`src/rtl/axis_frame_len_check_pkg.sv`:
```
// ---------------------------------------------------------------------------
// axis_frame_len_check_pkg
//   Private definitions for axis_frame_len_check: the two-state FSM type,
//   the tuser polarity that marks a frame as bad, and the helper that folds
//   the individual bad-frame causes into the single tuser bit on tlast.
//   Not shared with axis_frame_fifo; only the polarity (1 = bad) has to
//   agree with that block's USER_BAD_FRAME_VALUE default.
// ---------------------------------------------------------------------------
package axis_frame_len_check_pkg;

    // PASS    : beats are forwarded to the output register and counted.
    // DISCARD : the frame was truncated; the remainder is swallowed until
    //           its own tlast.
    typedef enum logic [0:0] {
        ST_PASS    = 1'b0,
        ST_DISCARD = 1'b1
    } state_t;

    // tuser value that marks a frame as bad for the downstream frame FIFO.
    localparam logic USER_BAD = 1'b1;

    // Bad-frame flag carried on the last emitted beat of a frame.
    function automatic logic mark_bad(
        input logic in_user,
        input logic short_frame,
        input logic truncated
    );
        return (in_user == USER_BAD) | short_frame | truncated;
    endfunction

endpackage

```
`src/rtl/axis_frame_len_check.sv`:
```
// ---------------------------------------------------------------------------
// axis_frame_len_check
//   Sits in front of axis_frame_fifo. Counts beats per AXI-stream frame and
//   enforces MIN_LEN / MAX_LEN:
//     - frames shorter than MIN_LEN get tuser=1 on their tlast beat;
//     - frames longer than MAX_LEN are cut: beat MAX_LEN leaves with
//       tlast=1, tuser=1 and the rest of the input frame is dropped.
//   A per-frame status pulse (frame_done) with held length / bad /
//   truncated flags feeds the statistics counters.
//
// Ports
//   clk, rst            single clock; asynchronous active-high reset
//   input_axis_*        upstream AXI-stream slave (tdata/tvalid/tready/
//                       tlast/tuser, tuser=1 means bad frame)
//   output_axis_*       downstream AXI-stream master, one register deep,
//                       1-cycle latency, full throughput
//   frame_done          1-cycle pulse when a frame's last beat is loaded
//                       into the output register
//   frame_len           beats emitted for that frame (held)
//   frame_bad           frame short, truncated or input tuser on last beat
//   frame_truncated     frame exceeded MAX_LEN (held)
// ---------------------------------------------------------------------------
module axis_frame_len_check
    import axis_frame_len_check_pkg::*;
#(
    parameter int DATA_WIDTH = 8,
    parameter int LEN_WIDTH  = 16,
    parameter int MIN_LEN    = 1,
    parameter int MAX_LEN    = 1518
) (
    input  logic                  clk,
    input  logic                  rst,

    input  logic [DATA_WIDTH-1:0] input_axis_tdata,
    input  logic                  input_axis_tvalid,
    output logic                  input_axis_tready,
    input  logic                  input_axis_tlast,
    input  logic                  input_axis_tuser,

    output logic [DATA_WIDTH-1:0] output_axis_tdata,
    output logic                  output_axis_tvalid,
    input  logic                  output_axis_tready,
    output logic                  output_axis_tlast,
    output logic                  output_axis_tuser,

    output logic                  frame_done,
    output logic [LEN_WIDTH-1:0]  frame_len,
    output logic                  frame_bad,
    output logic                  frame_truncated
);

    localparam logic [LEN_WIDTH-1:0] MIN_L = LEN_WIDTH'(MIN_LEN);
    localparam logic [LEN_WIDTH-1:0] MAX_L = LEN_WIDTH'(MAX_LEN);
    localparam logic [LEN_WIDTH-1:0] ONE_L = LEN_WIDTH'(1);

    state_t                 state;
    state_t                 state_next;
    logic [LEN_WIDTH-1:0]   cnt;
    logic [LEN_WIDTH-1:0]   cnt_next;
    logic [LEN_WIDTH-1:0]   cnt_n;

    logic                   accept;
    logic                   load;
    logic                   end_frame;
    logic                   trunc;
    logic                   short_frame;
    logic                   hit_max;
    logic                   out_last_d;
    logic                   out_user_d;

    // -----------------------------------------------------------------------
    // Handshake and beat indexing
    // -----------------------------------------------------------------------
    // While discarding, nothing is written to the output register, so input
    // beats can be swallowed even when downstream is stalled.
    assign input_axis_tready = (state == ST_DISCARD) | ~output_axis_tvalid | output_axis_tready;
    assign accept            = input_axis_tvalid & input_axis_tready;

    // 1-based index of the beat currently presented at the input.
    assign cnt_n       = cnt + ONE_L;
    assign short_frame = (cnt_n < MIN_L);
    assign hit_max     = (cnt_n == MAX_L);

    // -----------------------------------------------------------------------
    // FSM state and beat counter
    // -----------------------------------------------------------------------
    always_ff @(posedge clk or posedge rst) begin
        if (rst) begin
            state <= ST_PASS;
            cnt   <= '0;
        end else begin
            state <= state_next;
            cnt   <= cnt_next;
        end
    end

    always_comb begin
        state_next = state;
        cnt_next   = cnt;
        load       = 1'b0;
        end_frame  = 1'b0;
        trunc      = 1'b0;
        out_last_d = input_axis_tlast;
        out_user_d = input_axis_tuser;

        case (state)
            ST_PASS: begin
                if (accept) begin
                    load = 1'b1;
                    if (input_axis_tlast) begin
                        // A tlast landing exactly on MAX_LEN is a legal frame.
                        end_frame  = 1'b1;
                        out_user_d = mark_bad(input_axis_tuser, short_frame, 1'b0);
                        cnt_next   = '0;
                    end else if (hit_max) begin
                        // Close the frame ourselves and drop what follows.
                        end_frame  = 1'b1;
                        trunc      = 1'b1;
                        out_last_d = 1'b1;
                        out_user_d = USER_BAD;
                        cnt_next   = '0;
                        state_next = ST_DISCARD;
                    end else begin
                        cnt_next = cnt_n;
                    end
                end
            end

            ST_DISCARD: begin
                if (accept && input_axis_tlast) begin
                    state_next = ST_PASS;
                end
            end

            default: begin
                state_next = ST_PASS;
                cnt_next   = '0;
            end
        endcase
    end

    // -----------------------------------------------------------------------
    // Output register
    // -----------------------------------------------------------------------
    // A load only happens when the register is empty or draining this cycle,
    // so contents never change while valid is held against a stalled sink.
    always_ff @(posedge clk or posedge rst) begin
        if (rst) begin
            output_axis_tvalid <= 1'b0;
            output_axis_tdata  <= '0;
            output_axis_tlast  <= 1'b0;
            output_axis_tuser  <= 1'b0;
        end else if (load) begin
            output_axis_tvalid <= 1'b1;
            output_axis_tdata  <= input_axis_tdata;
            output_axis_tlast  <= out_last_d;
            output_axis_tuser  <= out_user_d;
        end else if (output_axis_tready) begin
            output_axis_tvalid <= 1'b0;
        end
    end

    // -----------------------------------------------------------------------
    // Per-frame status
    // -----------------------------------------------------------------------
    // Updated in the same cycle the frame's last beat enters the output
    // register; held until the next frame ends.
    always_ff @(posedge clk or posedge rst) begin
        if (rst) begin
            frame_done      <= 1'b0;
            frame_len       <= '0;
            frame_bad       <= 1'b0;
            frame_truncated <= 1'b0;
        end else begin
            frame_done <= end_frame;
            if (end_frame) begin
                frame_len       <= cnt_n;
                frame_bad       <= out_user_d;
                frame_truncated <= trunc;
            end
        end
    end

endmodule
```
`config.mk`:
```
export PLATFORM = asap7
export DESIGN_NAME = axis_frame_len_check
export DESIGN_NICKNAME = d
export VERILOG_FILES = /design/src/rtl/axis_frame_len_check_pkg.sv /design/src/rtl/axis_frame_len_check.sv
export SDC_FILE = /design/constraint.sdc
export NUM_CORES = 1
export LEC_CHECK = 0
export BUFFER_PORTS_ARGS = -buffer_cell BUFx4_ASAP7_75t_R
export CORE_ASPECT_RATIO = 1.75
export CORE_MARGIN = 2
export CORE_UTILIZATION = 60
export CORNER = TC
export DETAILED_ROUTE_END_ITERATION = 10
export PLACE_DENSITY = 0.84
export RECOVER_POWER = 25
export REMOVE_ABC_BUFFERS = 1
export SLEW_MARGIN = 5
export SYNTH_ARGS = -nofsm -noshare
export SYNTH_HDL_FRONTEND = slang
export SYNTH_SLANG_ARGS = --single-unit
export TNS_END_PERCENT = 10
```
`constraint.sdc`:
```
# times in ps, capacitances in fF
create_clock -name clk -period 1090 [get_ports clk]
set_input_delay 109 -clock clk [delete_from_list [all_inputs] [get_ports clk]]
set_output_delay 109 -clock clk [all_outputs]
set_load 2 [all_outputs]
```
==> key figures, run 1 <==
Run status
  – Result of the run: finished, violations left
  – Failing checks: slew limit

STA
  – Slew @ Worst Pin: 393.9 ps
  – Setup TNS: 0 ps
  – Final setup vio count: 0
  – Max-slew headroom: -23.08%
  – RSZ-0062 raised after global routing: no
  – Clock skew: 6.452 ps
  – Crit path time final: 447.3 ps
  – Fmax: 2.235 GHz
  – Fin. max-slew vios: 48
  – Final period util: 41.04%
  – Final hold vios: 0

Setup path
  – Setup crit end kind: flip-flop
  – Crit path capture: frame_len[10]
  – Crit Path Category: flip-flop to flip-flop
  – Setup slack, reg-to-reg: 643 ps
  – Critical Path Source: cnt[1]
  – Critical Path AT: 489 ps
  – Worst reg-to-reg path cell count: 6
  – Worst-path maximum fanout: 11
  – Reg2reg end: frame_len[10]
  – Reg2reg start: cnt[1]
  – Worst EP required: 1131 ps
  – Critical Path Source Type: flip-flop

Finish
  – Fillers: 314
  – Post-route insts no fill: 431
  – Area Growth Syn to Fin: 20.81%
  – Ratio of cells with drive above 1 in the final layout: 34.37%
  – Antenna cells: 0
  – NumNets Final: 368

Floorplan
  – I/O pin count: 45
  – Die Area: 148.1 µm²
  – Die extent in x: 10.10 µm
  – # rows: 38
  – Starting Density: 63.44%
  – Core footprint: 61.50 µm²
  – Die Y: 14.67 µm

Clock network
  – Post-CTS Setup Repair Bufs: 0
  – Hold buffers post-CTS: 0
  – Clk slew on worst S/H paths: 44 ps
  – H-tree depth: 2
  – Longest Clk Path Bufs: 2
  – Clock Sinks: 47
  – Root Driver: BUFx2
  – Post-cts resize count: 0
  – CTS Buf Count: 5
  – CTS tree: built
  – Worst skew pair latency: 59 ps

Yosys
  – Synth unique cells: 33
  – YS warnings: 1
  – Mapped Area: 39.02 µm²
  – Post-synthesis sequential area ratio: 45.67%
  – Most common flop cell mapped by yosys: DFFASRHQNx1
  – FFs w/ async S/R, synth: 100.0%
  – Cells after Synth: 273
  – Synthesized area per cell: 0.1429 µm²
  – Flops & latches, synth: 47

Drt
  – Initial DRC Count: 46
  – Vias: 2,727
  – Wire per inst: 1.824 µm
  – DRC: 0
  – Routed wire length: 786 µm
  – DRT Pass-1 Iters: 3
  – DRT antenna net count: 0
  – Via density: 6.327

Place
  – Placed Cells: 423
  – IO Port Bufs: 44
  – Post-DP HPWL: 594.1 µm
  – Final RePlAce weighted congestion: 0.5296

Global routing
  – GRT Util Overall: 6.675%
  – Number of global-route vias before repair: 2,583
  – First-pass GRT wire length: 1283 µm
  – Largest net degree at the start of global routing: 48
  – Gr ovfl total: 0

Power
  – Peak VDD IR: 0.7441 mV
  – Power per Cell Area: 2693 nW/µm²
  – Leak: 34.17 nW

Job
  – Max-cap viol count: 0

Worst hold path
  – Worst min-delay path class: flip-flop to flip-flop
## worst max-delay path, cell delays in order (launching register included)
cell,delay (ps)
DFFASRHQNx1,97
OR5x1,81
OR4x1,62
OR5x1,58
AOI211x1,41
AO21x1,56
AO32x1,33
## cell usage in the layout, fill, tap and decap left out, types with 6 or more instances in the layout
cell | netlist | routed
OR4x1 | 6 | 6
INVx1 | 46 | 46
OR2x2 | 12 | 12
XNOR2x2 | 8 | 8
AO21x1 | 13 | 13
OR3x1 | 9 | 9
AO32x1 | 10 | 10
AND2x2 | 26 | 26
DFFASRHQNx1 | 47 | 47
OA21x2 | 15 | 15
AO22x1 | 7 | 7
BUFx4 | 0 | 44
OAI21x1 | 6 | 6
AND3x1 | 8 | 8
OA31x2 | 6 | 6
TIEHIx1 | 1 | 47
NAND2x1 | 11 | 11
## worst min path at each step
| stage | endpoint | cells after the start | startpoint |
|---|---|---|---|
| after floorplan | output_axis_tlast | 1 | output_axis_tlast |
| after global placement | output_axis_tlast | 1 | output_axis_tlast |
| after detailed placement | output_axis_tlast | 1 | output_axis_tlast |
| after CTS | output_axis_tlast | 1 | output_axis_tlast |
| after global routing | output_axis_tlast | 1 | output_axis_tlast |
| final | output_axis_tlast | 1 | output_axis_tlast |
## flip-flops by register name, summed over array words and instances (netlist names)
register            flops
cnt                    16
frame_len              16
output_axis_tdata       8
frame_bad               1
frame_done              1
frame_truncated         1
output_axis_tlast       1
output_axis_tuser       1
output_axis_tvalid      1
state                   1
## synthesized netlist by cell type (all sizes together) (4+ instances only)
cell type / instances / area (µm²)
OR3: 10 / 0.8894
BUF: 16 / 1.341
AO21: 13 / 1.137
AO22: 7 / 0.9185
OR4: 6 / 0.6124
OAI21: 6 / 0.6998
OA31: 6 / 1.312
AND2: 26 / 2.274
AO32: 10 / 1.166
NAND2: 11 / 0.9623
AND3: 8 / 0.6998
XNOR2: 8 / 1.283
INV: 46 / 2.012
OR2: 12 / 1.050
OA21: 15 / 1.531
NOR2: 4 / 0.3499
DFFASRHQN: 47 / 17.82
## report_power, final
group,leakage (nW),switching (mW),internal (mW),total [mW]
sequential,7.50,0.00668,0.0461,0.0528
combinational,25.8,0.0233,0.0245,0.0478
clock,0.853,0.0169,0.00943,0.0264
## final cells by class
type                    count  area [µm²]  area share, %
flip-flops and latches     47       17.82          37.80
well taps                  76       2.216          4.702
inverters                  46       2.012          4.268
multi-input cells         163       17.80          37.77
tie cells                  47       2.056          4.361
clock buffers               6      0.5686          1.206
repair buffers             44       4.491          9.527
clock inverters             2      0.1750         0.3712
## metal layers
metal / GRT usage, % / part of all wire [%] / wire length [µm]
M4: 1.832 / 7.3 / 57
M5: 2.333 / 3.9 / 31
M7: 0 / 0 / 0
M3: 15.20 / 57 / 451
M6: 0 / 0 / 0
M2: 12.86 / 31 / 246
## cell families (layout without fill, tap and decap cells)
kind of cell | after synthesis | count (layout) | share of synthesized area [%]
flops | 47 | 47 | 45.67
other cells | 1 | 47 | 0.1121
simple gates | 85 | 85 | 20.07
xor+xnor | 8 | 8 | 3.288
compound gates | 70 | 70 | 22.27
buf+inv | 62 | 98 | 8.595
## per-stage QoR
| step | total power, mW | util, % | setup slack [ps] | hold slack (ps) | instance area, µm² |
|---|---|---|---|---|---|
| after floorplan | 0.08795 | - | 677.2 | 56.06 | 39.69 |
| after global placement | 0.1013 | 75.46 | 656.8 | 58.32 | 46.41 |
| after detailed placement | 0.1019 | 75.46 | 649.9 | 60.34 | 46.41 |
| after CTS | 0.1275 | 76.67 | 647.7 | 57.90 | 47.15 |
| after global routing | 0.1320 | 76.65 | 629.8 | 60.15 | 47.14 |
| final | 0.1269 | 76.65 | 642.7 | 57.50 | 47.14 |
(Power assumes the default switching activity.)
==> run 2: changes to the inputs <==
Settings changed: ABC_AREA from default to 1, CORE_UTILIZATION 60 to 53, PLACE_DENSITY 0.84 to 0.78.
Clock period 1090 ps to 410 ps, I/O delays scaled along.
==> run 2 against run 1 <==
  * Largest cell class is now multi-input combinational cells
  * Critical endpoint is now frame_len[1]
  * Clock skew down 2.1 ps
  * Synthesized cell count up 12%
  * Sequential share of layout area down 4.6 points
  * Final cell count up 13%
  * Clock power rose to 3.0 times the previous value
  * Utilization down 11 points
  * Global-route usage down 1.0 points
  * Register-to-register slack worse by 610 ps
  * The run still ends with slew limit unresolved
  * Highest routed layer unchanged
==> key figures, run 2 <==
Global routing
  – Largest net degree at the start of global routing: 48 (unchanged)
  – First-pass GRT wire length: 1308 µm (+1.9%)
  – Gr ovfl total: 0 (unchanged)
  – Number of global-route vias before repair: 2,679 (+3.7%)
  – GRT Util Overall: 5.627% (-1.0 points)

Floorplan
  – Die Area: 175.8 µm² (+19%)
  – Die extent in x: 10.92 µm (+8.1%)
  – # rows: 44 (+16%)
  – Starting Density: 54.47% (-9.0 points)
  – Core footprint: 81.47 µm² (+32%)
  – Die Y: 16.11 µm (+9.8%)
  – I/O pin count: 45 (unchanged)

Clock network
  – Clock Sinks: 47 (unchanged)
  – Longest Clk Path Bufs: 2 (unchanged)
  – Hold buffers post-CTS: 1 (+1)
  – Post-CTS Setup Repair Bufs: 0 (unchanged)
  – Worst skew pair latency: 59 ps (about the same)
  – CTS Buf Count: 5 (unchanged)
  – Clk slew on worst S/H paths: 29 ps (-15 ps)
  – H-tree depth: 2 (unchanged)
  – CTS tree: built
  – Post-cts resize count: 0 (unchanged)
  – Root Driver: BUFx4

STA
  – Clock skew: 4.389 ps (-2.063 ps)
  – RSZ-0062 raised after global routing: no
  – Fin. max-slew vios: 48 (unchanged)
  – Final setup margin: 33.88 ps (-608.8 ps)
  – Final hold vios: 0 (unchanged)
  – Fmax: 2.659 GHz (+19%)
  – Crit path time final: 376.1 ps (-71.22 ps)
  – Final setup vio count: 0 (unchanged)
  – Slew @ Worst Pin: 410.3 ps (+16.47 ps)
  – Setup TNS: 0 ps (unchanged)
  – Final period util: 91.74% (+51 points)
  – Max-slew headroom: -28.23% (-5.1 points)
  – Hold Slack: 5.712 ps (-51.78 ps)

Finish
  – Antenna cells: 0 (unchanged)
  – Top Registers: cnt (16), frame_len (16), output_axis_tdata (8)
  – Post-route cell area: 53.67 µm² (+14%)
  – Commonest non-fill, non-tap cells in the layout: INVx1, BUFx4, DFFASRHQNx1, TIEHIx1, NOR2x1
  – Core Util, Final: 65.87% (-11 points)
  – Area Growth Syn to Fin: 20.93% (about the same)
  – Ratio of cells with drive above 1 in the final layout: 26.75% (-7.6 points)
  – NumNets Final: 413 (+12%)
  – Commonest non-fill, non-tap cell in the layout: INVx1

Yosys
  – Synth area leaders: DFFASRHQNx1, NAND3x1, NOR2x1
  – Flops & latches, synth: 47 (unchanged)
  – Share of the synthesized area in the top cell type: 40.14% (-5.5 points)
  – Cells after Synth: 305 (+12%)
  – Most numerous cell in the Yosys netlist: INVx1
  – Mapped Area: 44.38 µm² (+14%)
  – YS warnings: 1 (unchanged)
  – FFs w/ async S/R, synth: 100.0% (unchanged)
  – Most common flop cell mapped by yosys: DFFASRHQNx1
  – Post-synthesis sequential area ratio: 40.14% (-5.5 points)
  – Synthesized area per cell: 0.1455 µm² (+1.8%)
  – Synth unique cells: 29 (-12%)
  – Synth cell count leaders: INVx1, DFFASRHQNx1, NOR2x1
  – Area leader, netlist: DFFASRHQNx1

Setup path
  – Critical Path AT: 418 ps (-71 ps)
  – Worst path max stage delay: 84 ps (-13 ps)
  – Critical Path Source Type: flip-flop
  – Setup crit end kind: flip-flop
  – Crit-path slowest cell: DFFASRHQNx1
  – Crit Path Category: flip-flop to flip-flop
  – Crit-path cells: NOR2x2, NAND2x2, NOR2x2, XOR2x2, NOR2x2, NAND2x2, NOR2x1, AOI21x1, BUFx6f, OAI21x1, NAND2x2
  – Worst-path maximum fanout: 16 (+5)
  – Worst EP required: 452 ps (-679 ps)

Power
  – Peak VDD IR: 1.987 mV (+170%)
  – Leak: 37.69 nW (+10%)
  – Power per Cell Area: 4946 nW/µm² (+84%)
  – Internal power: 0.1674 mW (+110%)
  – Net Sw Frac: 36.94% (about the same)
  – Logic pwr share: 29.3% (-8.3 points)
  – P_sw: 0.09806 mW (+110%)
  – Clk pwr share: 29.8% (+9.0 points)
  – Flop pwr share: 40.9% (-0.7 points)

Drt
  – Wl on M2: 267 µm (+8.5%)
  – WL M3: 444 µm (-1.6%)
  – Via density: 5.598 (-12%)
  – Initial DRC Count: 32 (-30%)
  – WL M4: 33 µm (-42%)
  – DRC: 0 (unchanged)
  – Vias: 2,732 (+0.18%)
  – Routed wire length: 772 µm (-1.8%)
  – DRT Pass-1 Iters: 4 (+1)
  – DRT antenna net count: 0 (unchanged)
  – Wire per inst: 1.582 µm (-13%)

Place
  – Area post-placement: 52.74 µm² (+14%)
  – IO Port Bufs: 44 (unchanged)
  – Pre-CTS WS: 35.13 ps (-614.8 ps)
  – Final RePlAce weighted congestion: 0.5196 (-1.9%)
  – Post-DP HPWL: 630.4 µm (+6.1%)

Worst hold path
  – Worst min-delay path class: input port to flip-flop

Run status
  – Failing checks: slew limit
  – Result of the run: finished, violations left

Job
  – Max-cap viol count: 0 (unchanged)
[run 2: changes by cell type in the layout (fill, tap and decap cells not counted), sizes merged, moves of 11 or more]
cell / delta
NAND2: +24
INV: +17
NOR2: +39
NAND3: +21
OAI21: +16
OR2: -11
AND2: -21
OA21: -13
[run 2: final cells by class]
cell class | count | area, µm²
clock buffers | 6 | 0.6853
clock inverters | 2 | 0.1895
fillers | 423 | 27.80
inverters | 63 | 2.799
multi-input cells | 183 | 22.26
flip-flops and latches | 47 | 17.82
well taps | 88 | 2.566
tie cells | 47 | 2.056
repair buffers | 52 | 5.293
[run 2: worst paths after layout]
| check | from | slack (ps) | end | cells after the start |
|---|---|---|---|---|
| max | cnt[1] | 34 | frame_len[1] | 11 |
| min | input_axis_tdata[3] | 6 | output_axis_tdata[3] | 2 |
| max reg2reg | cnt[1] | 34 | frame_len[1] | 11 |
| min reg2reg | frame_truncated | 57 | frame_truncated | 1 |
| max in group asynchronous | rst | 250 | frame_len[3] | 2 |
| min in group asynchronous | rst | 84 | output_axis_tdata[2] | 2 |
[run 2: power groups by stage]
stage / logic, mW / registers (mW) / clock network (mW)
floorplan: 0.0514 / 0.112 / 0
global placement: 0.0775 / 0.111 / 0
detailed placement: 0.0783 / 0.112 / 0
CTS: 0.0786 / 0.109 / 0.0813
global route: 0.0822 / 0.109 / 0.0852
finish: 0.0777 / 0.109 / 0.0791
[run 2: cells by family (layout without fill, tap and decap cells)]
logic type / count (synthesis) / in the layout / synth area share, %
other: 1 / 47 / 0.09855
xor gates and xnor gates: 8 / 8 / 2.891
AOI/OAI and AO/OA: 61 / 61 / 16.20
DFF: 47 / 47 / 40.14
buffers and inverters: 74 / 123 / 9.593
and+or+nand+nor: 114 / 114 / 31.08
[run 2: worst max-delay path: cells and delay by family, from the launching register on]
kind	cells	cell delay [ps]
buffers and inverters	1	30
AND/OR/NAND/NOR	7	158
XOR/XNOR	1	49
flip-flops	1	84
AO/OA/AOI/OAI	2	32
[run 2: metal layers]
metal	part of all wire, %	vias to the layer above	GRT usage (%)
M3	58	105	13.24
M4	4.3	27	1.299
M7	0	-	0
M6	0	0	0
M5	3.4	0	1.877
M2	35	1515	10.53
M1	-	1085	-
[run 2: through the flow]
stage | std cells | power (mW)
3_3_place_gp | 479 | 0.1888
3_5_place_dp | 479 | 0.1899
2_1_floorplan | 340 | 0.1632
5_1_grt | 488 | 0.2767
6_report | 488 | 0.2654
4_1_cts | 488 | 0.2686
==> run 3: changes to the inputs <==
Settings changed: CORE_ASPECT_RATIO 1.75 to 1.1.
==> run 3 against run 2 <==
  * Combinational power is 0.9% higher
  * The run still ends with slew limit unresolved
  * Routed wire length shrank 3.8%
  * Utilization grew 1.2 points
  * Critical path type unchanged
  * Critical endpoint is now frame_len[6]
  * Sequential power about the same
  * Clock-buffer cell count unchanged
  * Final cell count fell by 3.3%
  * Via count shrank 0.48%
  * Global-route usage is 0.11 points lower
  * Final area is 0.90% lower
  * Non-clock buffer count increased by 4
==> key figures, run 3 (same netlist as run 2, synthesis figures left out) <==
Setup path
  – Crit-path cells: NOR2x2, NAND2x2, NOR2x2, AND3x1, NOR2x1, NOR2x1, NAND2x2, OAI21x1, BUFx3, NAND3x1, NAND2x2
  – Setup slack, reg-to-reg: 26 ps (-8 ps)
  – Worst EP required: 450 ps (-2 ps)
  – Crit Path Category: flip-flop to flip-flop
  – Setup crit end kind: flip-flop
  – Critical Path Source: cnt[1]
  – Worst path max stage delay: 89 ps (+5 ps)
  – Critical Path Source Type: flip-flop
  – Crit-path slowest cell: DFFASRHQNx1
  – Worst-path maximum fanout: 11 (-5)
  – Critical Path AT: 424 ps (+6 ps)
  – Crit-path most repeated cell: NAND2x2
  – Crit path capture: frame_len[6]
  – Worst reg-to-reg path cell count: 11 (unchanged)
  – Reg2reg start: cnt[1]
  – Reg2reg end: frame_len[6]

Worst hold path
  – Worst min-delay path class: input port to flip-flop
  – Startpoint of the worst hold path: input_axis_tdata[1]

Drt
  – Routed wire length: 743 µm (-3.8%)
  – Wire per inst: 1.574 µm (-0.49%)
  – WL M4: 52 µm (+58%)
  – Vias: 2,719 (-0.48%)
  – DRC: 0 (unchanged)
  – Via density: 5.761 (+2.9%)
  – Wl on M2: 298 µm (+12%)
  – DRT antenna net count: 0 (unchanged)
  – Initial DRC Count: 65 (+100%)
  – DRT Pass-1 Iters: 2 (-2)
  – WL M3: 361 µm (-19%)

Place
  – Area post-placement: 52.09 µm² (-1.2%)
  – Post-DP HPWL: 580.8 µm (-7.9%)
  – IO Port Bufs: 44 (unchanged)
  – Pre-CTS WS: 32.70 ps (-2.433 ps)
  – Final RePlAce weighted congestion: 0.5353 (+3.0%)

Global routing
  – First-pass GRT wire length: 1283 µm (-1.9%)
  – GRT Util Overall: 5.516% (-0.11 points)
  – Gr ovfl total: 0 (unchanged)
  – Number of global-route vias before repair: 2,623 (-2.1%)
  – Largest net degree at the start of global routing: 48 (unchanged)

Finish
  – Commonest non-fill, non-tap cell in the layout: INVx1
  – Sequential Area: 17.82 µm² (unchanged)
  – Antenna cells: 0 (unchanged)
  – Commonest non-fill, non-tap cells in the layout: INVx1, DFFASRHQNx1, TIEHIx1, BUFx4, NOR2x1
  – Core Util, Final: 67.06% (+1.2 points)
  – Fillers: 440 (+4.0%)
  – Multi-input gate area: 22.26 µm² (unchanged)
  – Ratio of cells with drive above 1 in the final layout: 27.48% (+0.73 points)
  – NumNets Final: 417 (+0.97%)
  – Top Registers: cnt (16), frame_len (16), output_axis_tdata (8)
  – Area Growth Syn to Fin: 19.84%
  – Post-route cell area: 53.19 µm² (-0.90%)

STA
  – RSZ-0062 raised after global routing: no
  – Max-slew headroom: -21.57% (+6.7 points)
  – Slew @ Worst Pin: 389.0 ps (-21.32 ps)
  – Clock skew: 6.874 ps (+2.485 ps)
  – Hold Slack: 2.862 ps (-2.849 ps)
  – Final hold vios: 0 (unchanged)
  – Fmax: 2.606 GHz (-2.0%)
  – Fin. max-slew vios: 48 (unchanged)
  – Final setup vio count: 0 (unchanged)
  – Final setup margin: 26.25 ps (-7.629 ps)
  – Crit path time final: 383.8 ps (+7.629 ps)
  – Final period util: 93.60% (+1.9 points)

Floorplan
  – I/O pin count: 45 (unchanged)
  – Core footprint: 79.32 µm² (-2.6%)
  – Starting Density: 55.96% (+1.5 points)
  – # rows: 34 (-23%)
  – Die extent in x: 12.73 µm (+17%)
  – Die Y: 13.60 µm (-16%)
  – Die Area: 173.0 µm² (-1.6%)

Clock network
  – Longest Clk Path Bufs: 2 (unchanged)
  – Clk slew on worst S/H paths: 46 ps (+17 ps)
  – Hold buffers post-CTS: 1 (unchanged)
  – Worst skew pair latency: 58 ps (about the same)
  – Post-CTS Setup Repair Bufs: 0 (unchanged)
  – H-tree depth: 2 (unchanged)
  – CTS Buf Count: 5 (unchanged)
  – CTS tree: built
  – Root Driver: BUFx2
  – Post-cts resize count: 0 (unchanged)
  – Clock Sinks: 47 (unchanged)

Power
  – Power per Cell Area: 4838 nW/µm² (-2.2%)
  – Leak: 37.56 nW (-0.34%)
  – Final total power: 0.2573 mW (-3.1%)
  – Peak VDD IR: 2.074 mV (+4.3%)

Run status
  – Result of the run: finished, violations left
  – Failing checks: slew limit

Job
  – Max-cap viol count: 0 (unchanged)
run 3: cell types whose count changed in the layout (fill, tap and decap cells not counted):
cell,delta
BUFx10,+1
BUFx2,+9
BUFx3,+1
BUFx4,-5
BUFx6f,-1
BUFx8,-1
INVx3,+1
INVx4,-1
run 3: power breakdown:
group | leakage, nW | switching (mW) | total [mW] | internal (mW)
sequential | 7.16 | 0.00739 | 0.108 | 0.101
clock | 0.853 | 0.0456 | 0.0710 | 0.0254
combinational | 29.5 | 0.0448 | 0.0784 | 0.0336
run 3: worst min path at each step:
stage / end / slack, ps / depth (start not counted)
2_1_floorplan: frame_truncated / 38 / 1
3_3_place_gp: frame_truncated / 58 / 1
3_5_place_dp: frame_truncated / 58 / 1
4_1_cts: output_axis_tdata[7] / 0.2 / 2
5_1_grt: output_axis_tdata[6] / 0.05 / 2
6_report: output_axis_tdata[1] / 3 / 2
run 3: layer usage:
metal  part of all wire, %  global-route usage [%]
M3                      49                   10.76
M2                      40                   13.13
M4                     7.0                   1.413
M6                       0                       0
M5                     4.0                   1.521
M7                       0                       0
run 3: cell type report:
type                    instances  area share, %
tie cells                      47          3.865
inverters                      63          5.263
multi-input cells             183          41.86
clock inverters                 2         0.3289
flip-flops and latches         47          33.50
well taps                      68          3.728
clock buffers                   6          1.069
repair buffers                 56          10.39
run 3: per-stage QoR:
step / std cells / TNS (ps)
2_1_floorplan: 340 / -2508
3_3_place_gp: 459 / 0
3_5_place_dp: 459 / 0
4_1_cts: 468 / 0
5_1_grt: 472 / 0
6_report: 472 / 0
run 3: worst max-delay path, delay by kind of cell (launching register included):
kind | cells | cell delay (ps)
compound gates | 1 | 17
buf+inv | 1 | 38
flops | 1 | 89
simple gates | 9 | 216
